[config.mk]
export PLATFORM = ihp-sg13g2
export DESIGN_NAME = lzc_normalizer_pipe
export DESIGN_NICKNAME = d
export VERILOG_FILES = /design/src/rtl/fp_norm_pkg.sv /design/src/rtl/lzc_core.sv /design/src/rtl/lzc_normalizer_pipe.sv
export SDC_FILE = /design/constraint.sdc
export NUM_CORES = 1
export LEC_CHECK = 0
export BUFFER_PORTS_ARGS = -buffer_cell sg13g2_buf_4
export CAP_MARGIN = 20
export CORE_ASPECT_RATIO = 1.2
export CORE_UTILIZATION = 55
export CTS_CLUSTER_DIAMETER = 200
export CTS_CLUSTER_SIZE = 6
export DETAILED_ROUTE_END_ITERATION = 10
export PLACE_DENSITY = 0.89
export SETUP_SLACK_MARGIN = 0.2
export SLEW_MARGIN = 20
export SYNTH_ARGS = -nofsm -noshare
export SYNTH_HDL_FRONTEND = slang
export SYNTH_SLANG_ARGS = --single-unit
[constraint.sdc]
create_clock -name clk -period 5.5 [get_ports clk]
set_clock_uncertainty 0.1 [all_clocks]
set_input_delay 0.275 -clock clk [delete_from_list [all_inputs] [get_ports clk]]
set_output_delay 0.275 -clock clk [all_outputs]
set_load 0.01 [all_outputs]
[src/rtl/fp_norm_pkg.sv]
// Shared floating-point normaliser definitions: common widths and the
// constant clog2 helper used to size leading-zero counts.
package fp_norm_pkg;

  localparam int unsigned FP_MANT_W = 24;
  localparam int unsigned FP_EXP_W  = 8;

  // Smallest r with 2**r >= v; returns 0 for v <= 1.
  function automatic int unsigned clog2(input int unsigned v);
    int unsigned r;
    r = 0;
    for (int i = 0; i < 32; i++) begin
      if ((64'(1) << i) < 64'(v)) r = i + 1;
    end
    return r;
  endfunction

endpackage

[src/rtl/lzc_core.sv]
// Combinational leading-zero counter; reports MANT_W for an all-zero input.
module lzc_core
  import fp_norm_pkg::*;
#(
  parameter  int unsigned MANT_W = FP_MANT_W,
  localparam int unsigned CNT_W  = clog2(MANT_W + 1)
) (
  input  logic [MANT_W-1:0] mant_i,
  output logic [CNT_W-1:0]  lz_o
);

  logic found;

  // Priority scan from the MSB; the first set bit fixes the count.
  always_comb begin
    lz_o  = CNT_W'(MANT_W);
    found = 1'b0;
    for (int i = MANT_W - 1; i >= 0; i--) begin
      if (!found && mant_i[i]) begin
        lz_o  = CNT_W'(MANT_W - 1 - i);
        found = 1'b1;
      end
    end
  end

endmodule

[src/rtl/lzc_normalizer_pipe.sv]
// Two-stage mantissa normaliser: stage 1 counts leading zeros, stage 2 shifts
// the mantissa and adjusts the exponent, clamping denormals at exponent 0.
module lzc_normalizer_pipe
  import fp_norm_pkg::*;
#(
  parameter  int unsigned MANT_W = FP_MANT_W,
  parameter  int unsigned EXP_W  = FP_EXP_W,
  localparam int unsigned CNT_W  = clog2(MANT_W + 1)
) (
  input  logic              clk,
  input  logic              rst,
  input  logic              in_valid,
  output logic              in_ready,
  input  logic [MANT_W-1:0] in_mant,
  input  logic [EXP_W-1:0]  in_exp,
  output logic              out_valid,
  input  logic              out_ready,
  output logic [MANT_W-1:0] out_mant,
  output logic [EXP_W-1:0]  out_exp,
  output logic [CNT_W-1:0]  out_lz,
  output logic              out_zero,
  output logic              out_uflow
);

  localparam int unsigned CMP_W = (CNT_W > EXP_W) ? CNT_W : EXP_W;

  logic              s1_valid_q, s1_valid_d;
  logic [MANT_W-1:0] s1_mant_q,  s1_mant_d;
  logic [EXP_W-1:0]  s1_exp_q,   s1_exp_d;
  logic [CNT_W-1:0]  s1_lz_q,    s1_lz_d;
  logic              s2_valid_q, s2_valid_d;
  logic [MANT_W-1:0] mant_q,     mant_d;
  logic [EXP_W-1:0]  exp_q,      exp_d;
  logic [CNT_W-1:0]  lz_q,       lz_d;
  logic              zero_q,     zero_d;
  logic              uflow_q,    uflow_d;

  logic              s2_ready;
  logic              s1_load;
  logic              s2_load;
  logic [CNT_W-1:0]  lz_in;
  logic [CNT_W-1:0]  shift;

  lzc_core #(.MANT_W(MANT_W)) u_lzc (
    .mant_i (in_mant),
    .lz_o   (lz_in)
  );

  assign s2_ready = !s2_valid_q || out_ready;
  assign in_ready = !s1_valid_q || s2_ready;
  assign s1_load  = in_valid && in_ready;
  assign s2_load  = s1_valid_q && s2_ready;

  // Stage 1: capture the beat and its leading-zero count on accept.
  always_comb begin
    s1_valid_d = s1_valid_q;
    s1_mant_d  = s1_mant_q;
    s1_exp_d   = s1_exp_q;
    s1_lz_d    = s1_lz_q;
    if (in_ready) s1_valid_d = in_valid;
    if (s1_load) begin
      s1_mant_d = in_mant;
      s1_exp_d  = in_exp;
      s1_lz_d   = lz_in;
    end
  end

  // Stage 2: shift by min(lz, exp) so the exponent never goes below zero.
  always_comb begin
    s2_valid_d = s2_valid_q;
    mant_d     = mant_q;
    exp_d      = exp_q;
    lz_d       = lz_q;
    zero_d     = zero_q;
    uflow_d    = uflow_q;
    shift      = '0;
    if (s2_ready) s2_valid_d = s1_valid_q;
    if (s2_load) begin
      lz_d = s1_lz_q;
      if (s1_mant_q == '0) begin
        mant_d  = '0;
        exp_d   = '0;
        zero_d  = 1'b1;
        uflow_d = 1'b0;
      end else if (CMP_W'(s1_lz_q) <= CMP_W'(s1_exp_q)) begin
        shift   = s1_lz_q;
        mant_d  = s1_mant_q << shift;
        exp_d   = EXP_W'(CMP_W'(s1_exp_q) - CMP_W'(s1_lz_q));
        zero_d  = 1'b0;
        uflow_d = 1'b0;
      end else begin
        shift   = CNT_W'(s1_exp_q);
        mant_d  = s1_mant_q << shift;
        exp_d   = '0;
        zero_d  = 1'b0;
        uflow_d = 1'b1;
      end
    end
  end

  always_ff @(posedge clk) begin
    if (rst) begin
      s1_valid_q <= 1'b0;
      s1_mant_q  <= '0;
      s1_exp_q   <= '0;
      s1_lz_q    <= '0;
      s2_valid_q <= 1'b0;
      mant_q     <= '0;
      exp_q      <= '0;
      lz_q       <= '0;
      zero_q     <= 1'b0;
      uflow_q    <= 1'b0;
    end else begin
      s1_valid_q <= s1_valid_d;
      s1_mant_q  <= s1_mant_d;
      s1_exp_q   <= s1_exp_d;
      s1_lz_q    <= s1_lz_d;
      s2_valid_q <= s2_valid_d;
      mant_q     <= mant_d;
      exp_q      <= exp_d;
      lz_q       <= lz_d;
      zero_q     <= zero_d;
      uflow_q    <= uflow_d;
    end
  end

  assign out_valid = s2_valid_q;
  assign out_mant  = mant_q;
  assign out_exp   = exp_q;
  assign out_lz    = lz_q;
  assign out_zero  = zero_q;
  assign out_uflow = uflow_q;

endmodule

==> Implementation_results.wiki, run 1 <==
{| class="wikitable"
! Metric !! Value
|-
| Result of the run || finished, violations left
|-
| Failing checks || max-fanout violations
|-
| Final nets || 794
|-
| Number of antenna violations at the first check in global routing || 0
|-
| Required arrival time at the worst endpoint || 5.58 ns
|-
| Clock share of power || 0.374
|-
| Vias in the first global route || 4,832
|-
| Number of antenna repair diodes || 0
|-
| Logic pwr share || 0.127
|-
| CTS Buf Count || 17
|-
| Pins over their fanout limit || 1
|-
| Initial cell density of the core || 0.567
|-
| Final TNS setup || 0 ns
|-
| Top library cells by usage in the layout, fill and taps aside || nand2_1, dfrbpq_1, tiehi
|-
| H-tree depth || 4
|-
| Pin count of the biggest net entering global routing || 17
|-
| Number of nets with antenna violations after detailed routing || 0
|-
| Post-Route Hold Slack || 0.0411 ns
|-
| Critical Path Sink Type || flop
|-
| Final worst path period share || 0.578
|-
| I/O pins || 77
|-
| # Taps || 0
|-
| Final critical-path required period || 3.18 ns
|-
| Category of the most critical setup path || reg2reg
|-
| Leakage power figure || 408 nW
|-
| Mean routed wirelength per cell || 26.4 µm
|-
| Number of vias per cell after detailed routing || 6.51
|-
| Transition time at the pin with the least slew margin || 0.524 ns
|-
| VDD IR max || 0.00826 V
|-
| Residual overflow from global routing || 0
|-
| Non-filler cells, final || 758
|-
| Critical path fanouts, max || 8
|-
| Library cell occupying the most area in the post-synthesis netlist || dfrbpq_1
|-
| Achievable Freq || 315 MHz
|-
| Iteration-0 DRC Markers || 322
|-
| Cell-by-cell trace of the critical path || nand2b_2, a221oi_1, o21ai_1, or2_1, a221oi_1, buf_1, buf_1, buf_1, buf_1, mux4_1, mux2_1, o21ai_1, o21ai_1, and2_1
|-
| Net switching share of the total power || 0.185
|-
| Reg power frac || 0.499
|-
| # placed instances || 739
|-
| Die Ht || 179 µm
|-
| Number of library cell types mapped by synthesis || 38
|-
| Number of hold violations in the final report || 0
|-
| Internal power summed over all cells || 0.00134 W
|-
| Routed WL || 20.0 mm
|-
| Number of buffers on the longest clock path || 2
|-
| Master of the slowest instance on the critical path || a221oi_1
|-
| Worst slack at placement || 2.42 ns
|-
| Max-Slew Margin vs Limit || 0.791
|-
| Synthesized instance count || 600
|-
| Overall routing resource usage || 0.101
|-
| Count of hold buffers inserted by post-cts repair || 0
|-
| Synthesis-to-finish area growth || 21.8%
|-
| Port bufs || 76
|-
| Die X || 155 µm
|-
| Most numerous cell on the critical path || buf_1
|-
| Yosys warns || 1
|-
| Clock-pin transition on the worst setup and hold timing paths || 0.03 ns
|-
| Register area share after synthesis || 0.403
|-
| Setup repair after global routing missed its margin || no
|-
| Post-CTS setup buffers || 0
|-
| Final worst slack || 2.32 ns
|-
| Routed via count || 4,933
|-
| Number of pins exceeding their max-slew limit in the final report || 0
|-
| Cell area after synthesis || 9470 µm²
|-
| Wire length of the first global-routing pass || 32.1 mm
|-
| Number of design rule violations left after detail routing || 0
|-
| Row count || 37
|-
| Root buf cell || buf_8
|-
| Power per standard cell area || 142 nW/µm²
|-
| Area contributors post-synth || dfrbpq_1, nand2_1, mux2_1
|-
| Clock latency at the later pin of the worst-skew pair || 0.30 ns
|-
| Worst hold-check path type || in2reg
|-
| Number of iterations in the first detailed-routing pass || 5
|-
| CP startpoint kind || flop
|-
| Post-synth top area share || 0.403
|-
| Die Outline Area || 27,700 µm²
|-
| Mapped Avg Cell Area || 15.8 µm²
|-
| Post-CTS sizing || 0
|-
| Post-layout total power || 0.00164 W
|-
| Clock sink count || 78
|-
| Net switching power of the design || 0.000303 W
|-
| Arrival time reported for the critical path endpoint || 3.26 ns
|-
| Detail Placement HPWL || 15.8 mm
|-
| Fraction of layout instances using a drive strength above 1 || 0.137
|-
| Number of failing setup endpoints in the final timing report || 0
|-
| Crit-path max cell delay || 0.39 ns
|-
| Post-synthesis sequential element count || 78
|-
| TritonCTS clock tree || done
|-
| Leading cell type in the layout, fill and taps excluded || nand2_1
|-
| GP Congestion || 0.552
|-
| Std-Cell Core Area || 16,700 µm²
|-
| Max-capacitance violation count || 0
|}
[worst paths after layout]
| kind | startpoint | endpoint | slack, ns | cells after the start |
|---|---|---|---|---|
| worst max-delay path | s1_exp_q[0] | out_mant[19] | 2.32 | 14 |
| worst min register to register | out_mant[13] | out_mant[13] | 0.19 | 2 |
| worst min-delay path | rst | out_mant[6] | 0.04 | 2 |
| worst max register to register | s1_exp_q[0] | out_mant[19] | 2.32 | 14 |
[final cells by class]
| cell class | instances | area (µm²) |
|---|---|---|
| fillers | 767 | 5180 |
| multi-input cells | 445 | 4870 |
| flip-flops and latches | 78 | 3820 |
| repair buffers | 119 | 1420 |
| clock buffers | 17 | 749 |
| tie cells | 78 | 566 |
| inverters | 19 | 103 |
| clock inverters | 2 | 10.9 |
[critical path, delay by kind of cell, from the launching register on]
| family | cells | cell delay, ns |
|---|---|---|
| simple gates | 3 | 0.37 |
| flops | 1 | 0.21 |
| mux | 2 | 0.31 |
| buf+inv | 4 | 0.94 |
| compound gates | 5 | 1.14 |
[power by group through the flow]
stage	Sequential (W)	Clock, W	Combinational (W)
finish	0.000819	0.000615	0.000208
global route	0.000822	0.000648	0.000225
CTS	0.000819	0.000624	0.000204
detailed placement	0.000825	0	0.000202
global placement	0.000823	0	0.000196
floorplan	0.000816	0	0.000161
[flip-flops by register name, indices dropped and copies added (netlist names)]
| signal | cells |
|---|---|
| out_exp | 8 |
| out_lz | 5 |
| out_mant | 24 |
| out_uflow | 1 |
| out_valid | 1 |
| out_zero | 1 |
| s1_exp_q | 8 |
| s1_lz_q | 5 |
| s1_mant_q | 24 |
| s1_valid_q | 1 |
[per-layer routing]
layer	track usage	wire length [µm]	part of all wire	vias to the layer above
Metal1	-	-	-	2400
Metal2	0.274	10400	0.52	2277
Metal3	0.140	8220	0.41	247
Metal4	0.00732	1370	0.068	9
Metal5	0.000386	24	0.0012	-
[per-stage QoR]
stage                     area [µm²]   util
after floorplan                10000      -
after global placement         10800  0.645
after detailed placement       10800  0.645
after CTS                      11500  0.690
after global routing           11500  0.690
final                          11500  0.690
[cells by family after synthesis]
group | Yosys count | share of synthesized area
simple gates | 249 | 0.217
buf+inv | 76 | 0.0820
other cells | 1 | 0.000766
flops | 78 | 0.403
xor+xnor | 9 | 0.0138
compound gates | 127 | 0.132
mux | 60 | 0.151
[cell usage after synthesis]
cell / count
tiehi: 1
dfrbpq_1: 78
and2_1: 9
or2_1: 2
or3_1: 2
nand2b_2: 2
mux4_1: 17
a21o_1: 2
and3_1: 2
mux2_1: 41
nand3_1: 9
inv_1: 19
buf_4: 6
xnor2_1: 5
o21ai_1: 29
a21oi_2: 2
buf_2: 11
nand3b_1: 2
nor2_1: 55
mux2_2: 2
nor3_2: 2
buf_8: 5
nor2b_2: 1
and4_1: 1
buf_16: 3
nand4_1: 1
nor2b_1: 9
nand2b_1: 10
nor2_2: 2
nor3_1: 15
a22oi_1: 31
xor2_1: 4
or4_1: 1
nor4_1: 14
a221oi_1: 5
a21oi_1: 58
nand2_1: 110
buf_1: 32
Note: power is estimated with default switching activity, not from simulation.
==> run 2, diff against run 1 <==
clock period = 3.1 ns   (was 5.5 ns; I/O delays follow)
==> Implementation_results.wiki, run 2 (synthesis results as in run 1) <==
{| class="wikitable"
! Metric !! Value
|-
| CP startpoint kind || flop
|-
| Number of design rule violations left after detail routing || 0
|-
| Number of hold violations in the final report || 0
|-
| # placed instances || 742
|-
| Power per standard cell area || 244 nW/µm²
|-
| Leakage power figure || 385 nW
|-
| Failing checks || max-fanout violations
|-
| # Taps || 0
|-
| Residual overflow from global routing || 0
|-
| Iteration-0 DRC Markers || 381
|-
| Required arrival time at the worst endpoint || 3.18 ns
|-
| Critical Path Sink Type || flop
|-
| Routed via count || 5,098
|-
| Non-filler cells, final || 795
|-
| TritonCTS clock tree || done
|-
| Leading cell type in the layout, fill and taps excluded || nand2_1
|-
| Number of antenna repair diodes || 0
|-
| Critical path fanouts, max || 8
|-
| CTS Buf Count || 17
|-
| Total Metal3 wirelength after detailed routing || 8.16 mm
|-
| Clock-pin transition on the worst setup and hold timing paths || 0.03 ns
|-
| Layout Utilization || 0.727
|-
| Result of the run || finished, violations left
|-
| Routed wire length on Metal4 || 1.57 mm
|-
| I/O pins || 77
|-
| Metal2 Wirelength || 11.2 mm
|-
| Number of failing setup endpoints in the final timing report || 0
|-
| Worst hold-check path type || in2reg
|-
| Max-Slew Margin vs Limit || 0.793
|-
| Number of iterations in the first detailed-routing pass || 5
|-
| Number of antenna violations at the first check in global routing || 0
|-
| Max-capacitance violation count || 0
|-
| Root buf cell || buf_8
|-
| Final critical-path required period || 2.68 ns
|-
| Die Outline Area || 27,700 µm²
|-
| Synthesis-to-finish area growth || 28.3%
|-
| Number of nets with antenna violations after detailed routing || 0
|-
| Pin count of the biggest net entering global routing || 17
|-
| Std-Cell Core Area || 16,700 µm²
|-
| Die X || 155 µm
|-
| Clock sink count || 78
|-
| Mean routed wirelength per cell || 26.3 µm
|-
| Achievable Freq || 373 MHz
|-
| Routed WL || 20.9 mm
|-
| Number of vias per cell after detailed routing || 6.41
|-
| Final worst path period share || 0.866
|-
| Top library cells by usage in the layout, fill and taps aside || nand2_1, dfrbpq_1, tiehi
|-
| Initial cell density of the core || 0.567
|-
| Final TNS setup || 0 ns
|-
| GP Congestion || 0.545
|-
| Master of the slowest instance on the critical path || a221oi_1
|-
| Crit-path max cell delay || 0.41 ns
|-
| Cell-by-cell trace of the critical path || nand2b_2, a221oi_1, o21ai_1, or2_1, a221oi_1, buf_8, buf_8, buf_4, nor2_1, a22oi_1, nand3b_1, and4_1, nor3_2
|-
| Row count || 37
|-
| Worst slack at placement || 0.504 ns
|-
| Arrival time reported for the critical path endpoint || 2.77 ns
|-
| Category of the most critical setup path || reg2reg
|-
| Detail Placement HPWL || 15.9 mm
|-
| Fill cell instance count of the final layout || 717
|-
| Overall routing resource usage || 0.105
|-
| Transition time at the pin with the least slew margin || 0.520 ns
|-
| Final nets || 831
|-
| Setup repair after global routing missed its margin || no
|-
| H-tree depth || 4
|-
| Pins over their fanout limit || 1
|-
| Fraction of layout instances using a drive strength above 1 || 0.136
|-
| Final worst slack || 0.417 ns
|-
| Post-layout total power || 0.00296 W
|-
| Port bufs || 76
|-
| Number of pins exceeding their max-slew limit in the final report || 0
|-
| Vias in the first global route || 4,882
|-
| VDD IR max || 0.00661 V
|-
| Clock latency at the later pin of the worst-skew pair || 0.30 ns
|-
| Wire length of the first global-routing pass || 32.9 mm
|-
| Number of buffers on the longest clock path || 2
|-
| Die Ht || 179 µm
|}
==> run 2: final timing paths <==
| kind | from | to | slack (ns) | cells after the start |
|---|---|---|---|---|
| max reg2reg | s1_lz_q[0] | out_mant[21] | 0.42 | 13 |
| min | out_ready | out_valid | 0.05 | 3 |
| max | s1_lz_q[0] | out_mant[21] | 0.42 | 13 |
| min reg2reg | out_mant[13] | out_mant[13] | 0.18 | 2 |
==> run 2: final cells by class <==
cell class	count	area, µm²	area share
clock buffer	17	749	0.0617
clock inverter	2	10.9	0.000896
inverter	19	103	0.00851
multi-input combinational	445	4870	0.401
sequential	78	3820	0.314
tie	78	566	0.0466
timing repair buffer	156	2030	0.167
==> run 2: worst max-delay path: cells and delay by family (launching register included) <==
| kind | cells | cell delay (ns) |
|---|---|---|
| flip-flops | 1 | 0.27 |
| AO/OA/AOI/OAI | 4 | 1.17 |
| AND/OR/NAND/NOR | 6 | 0.62 |
| buffers and inverters | 3 | 0.41 |
==> run 2: report_power, final <==
group	switching (W)	internal (W)
Clock	0.000333	0.000773
Combinational	0.000192	0.000210
Sequential	0.0000349	0.00142
Total	0.000560	0.00240
==> run 2: layer usage <==
layer | global-route usage | up-vias | part of all wire
Metal1 | - | 2484 | -
Metal2 | 0.293 | 2364 | 0.54
Metal3 | 0.139 | 250 | 0.39
Metal4 | 0.00649 | 0 | 0.075
Metal5 | 0 | - | 0
==> run 2: repair_timing <==
| item | in CTS | in global routing |
|---|---|---|
| hold endpoints to repair | 34 | 0 |
| resized for setup | 0 | 0 |
| setup buffers | 0 | 0 |
| hold buffers | 34 | 0 |
==> run 2: stage by stage <==
step	hold WS, ns	cell area, µm²
finish	0.0538	12200
CTS	0.00793	12200
detailed placement	0.177	10800
global route	0.0470	12200
floorplan	0.158	10000
global placement	0.179	10800
==> run 3, diff against run 2 <==
SYNTH_HIERARCHICAL = 1   (was default)
==> Implementation_results.wiki, run 3 <==
{| class="wikitable"
! Metric !! Value
|-
| Result of the run || finished, violations left
|-
| Failing checks || max-fanout violations
|-
| Clock latency at the later pin of the worst-skew pair || 0.31 ns
|-
| Pins over their fanout limit || 1
|-
| Port bufs || 76
|-
| H-tree depth || 4
|-
| Area contributors post-synth || dfrbpq_1, nand2_1, mux2_1
|-
| Number of antenna repair diodes || 0
|-
| Vias in the first global route || 4,934
|-
| CP startpoint kind || flop
|-
| Reg power frac || 0.505
|-
| Mapped Avg Cell Area || 16.1 µm²
|-
| Clock share of power || 0.382
|-
| I/O pins || 77
|-
| Library cell occupying the most area in the post-synthesis netlist || dfrbpq_1
|-
| Number of design rule violations left after detail routing || 0
|-
| Clock-pin transition on the worst setup and hold timing paths || 0.03 ns
|-
| Leakage power figure || 389 nW
|-
| Initial cell density of the core || 0.572
|-
| Category of the most critical setup path || reg2reg
|-
| Die Outline Area || 28,000 µm²
|-
| Buffering stage count on the worst path with inverters included || 2
|-
| VDD IR max || 0.00761 V
|-
| Achievable Freq || 393 MHz
|-
| Row count || 37
|-
| Critical path fanouts, max || 8
|-
| Number of library cell types mapped by synthesis || 40
|-
| Final critical-path required period || 2.55 ns
|-
| Max-capacitance violation count || 0
|-
| Mean routed wirelength per cell || 27.4 µm
|-
| Setup repair after global routing missed its margin || no
|-
| Final TNS setup || 0 ns
|-
| GP Congestion || 0.573
|-
| Cell-by-cell trace of the critical path || nand2b_1, a21oi_2, a22oi_1, o21ai_1, mux2_2, buf_1, buf_1, mux4_1, mux2_1, and2_1, a21oi_1, o21ai_1
|-
| Number of nets with antenna violations after detailed routing || 0
|-
| Number of vias per cell after detailed routing || 6.56
|-
| Overall routing resource usage || 0.107
|-
| Post-synthesis sequential element count || 78
|-
| Most used standard cell by instance count after synthesis || nand2_1
|-
| Post-Route Hold Slack || 0.0684 ns
|-
| Final nets || 822
|-
| Logic pwr share || 0.113
|-
| Synthesis-to-finish area growth || 26.8%
|-
| Internal power summed over all cells || 0.00235 W
|-
| Root buf cell || buf_8
|-
| Post-CTS sizing || 0
|-
| Yosys warns || 4
|-
| Worst slack at placement || 0.636 ns
|-
| Crit-path max cell delay || 0.29 ns
|-
| Net switching share of the total power || 0.178
|-
| Synthesized instance count || 596
|-
| # Taps || 0
|-
| Number of iterations in the first detailed-routing pass || 5
|-
| Worst hold-check path type || in2reg
|-
| Number of pins exceeding their max-slew limit in the final report || 0
|-
| Master of the slowest instance on the critical path || dfrbpq_1
|-
| Final worst slack || 0.554 ns
|-
| Residual overflow from global routing || 0
|-
| Std-Cell Core Area || 16,800 µm²
|-
| Power per standard cell area || 235 nW/µm²
|-
| Leading cell type in the layout, fill and taps excluded || nand2_1
|-
| Die X || 156 µm
|-
| Post-CTS setup buffers || 0
|-
| Routed via count || 5,158
|-
| Fraction of layout instances using a drive strength above 1 || 0.142
|-
| Cell class contributing the biggest share of worst-path delay || compound AO/OA/AOI/OAI gates
|-
| Net switching power of the design || 0.000510 W
|-
| Critical Path Sink Type || flop
|-
| Clock sink count || 78
|-
| Fill cell instance count of the final layout || 713
|-
| Layout Utilization || 0.725
|-
| Number of failing setup endpoints in the final timing report || 0
|-
| Register area share after synthesis || 0.398
|-
| Max-Slew Margin vs Limit || 0.852
|-
| Post-synth top area share || 0.398
|-
| Cell area after synthesis || 9600 µm²
|-
| Pin count of the biggest net entering global routing || 17
|-
| Number of hold violations in the final report || 0
|-
| # placed instances || 733
|-
| Routed WL || 21.6 mm
|-
| Top library cells by usage in the layout, fill and taps aside || nand2_1, dfrbpq_1, tiehi
|-
| Die Ht || 180 µm
|-
| Arrival time reported for the critical path endpoint || 2.63 ns
|-
| Final worst path period share || 0.821
|-
| Non-filler cells, final || 786
|-
| Iteration-0 DRC Markers || 596
|-
| Detail Placement HPWL || 16.0 mm
|-
| Wire length of the first global-routing pass || 33.9 mm
|-
| Transition time at the pin with the least slew margin || 0.371 ns
|-
| Most used DFF post-synth || dfrbpq_1
|-
| TritonCTS clock tree || done
|-
| Required arrival time at the worst endpoint || 3.18 ns
|-
| Most frequent cells after synthesis || nand2_1, dfrbpq_1, a21oi_1
|-
| CTS Buf Count || 17
|-
| Number of buffers on the longest clock path || 2
|-
| Number of antenna violations at the first check in global routing || 0
|}
[run 3: cell types whose count changed after synthesis, sizes merged, moves of 3 or more]
cell	change
nand4	+3
and2	+3
inv	+10
o21ai	-6
a221oi	+8
nor4	-3
nor3	-4
nor2	-15
[run 3: through the flow]
| stage | area (µm²) | power [W] |
|---|---|---|
| 2_1_floorplan | 10200 | 0.00166 |
| 3_3_place_gp | 10900 | 0.00173 |
| 3_5_place_dp | 10900 | 0.00174 |
| 4_1_cts | 12200 | 0.00287 |
| 5_1_grt | 12200 | 0.00296 |
| 6_report | 12200 | 0.00286 |
[run 3: path summary, 6_finish.rpt]
kind	start	end	slack, ns	cells past startpoint
setup / recovery	s1_lz_q[1]	out_mant[13]	0.55	12
setup reg to reg	s1_lz_q[1]	out_mant[13]	0.55	12
hold reg to reg	out_zero	out_zero	0.20	2
hold / removal	out_ready	out_valid	0.07	3
[run 3: cell type report]
class                      count  area [µm²]  share of cell area
tie                           78         566              0.0465
sequential                    78        3820               0.314
clock inverter                 2        10.9            0.000894
inverter                      29         158              0.0130
timing repair buffer         153        1970               0.162
multi-input combinational    429        4900               0.402
clock buffer                  17         749              0.0616
[run 3: timing repair]
| item | 4_1_cts | 5_1_grt |
|---|---|---|
| hold buffers | 33 | 1 |
| endpoints found under the setup margin | 0 | 0 |
| endpoints found under the hold margin | 33 | 1 |
[run 3: cell families (layout without fill, tap and decap cells)]
group | count (synthesis) | after routing | share of synthesized area
AOI/OAI and AO/OA | 125 | 125 | 0.132
xor gates and xnor gates | 9 | 9 | 0.0136
buffers and inverters | 88 | 201 | 0.0913
DFF | 78 | 78 | 0.398
muxes | 63 | 63 | 0.157
other | 1 | 78 | 0.000756
and+or+nand+nor | 232 | 232 | 0.207
[run 3: power groups by stage]
stage          Clock [W]  Sequential, W  Combinational (W)
6_report         0.00109        0.00145           0.000324
5_1_grt          0.00116        0.00145           0.000349
4_1_cts          0.00111        0.00145           0.000315
3_5_place_dp           0        0.00146           0.000286
3_3_place_gp           0        0.00145           0.000278
2_1_floorplan          0        0.00144           0.000215
[run 3: tightest hold or removal path, cell delays in order]
cell and delay (ns):
buf_4 0.07, nand2b_1 0.12, a21oi_1 0.08
[run 3: per-layer routing]
layer,part of all wire,wire length (µm),GRT usage
Metal5,0.0011,24,0
Metal4,0.097,2100,0.0107
Metal3,0.39,8400,0.141
Metal2,0.51,11000,0.299
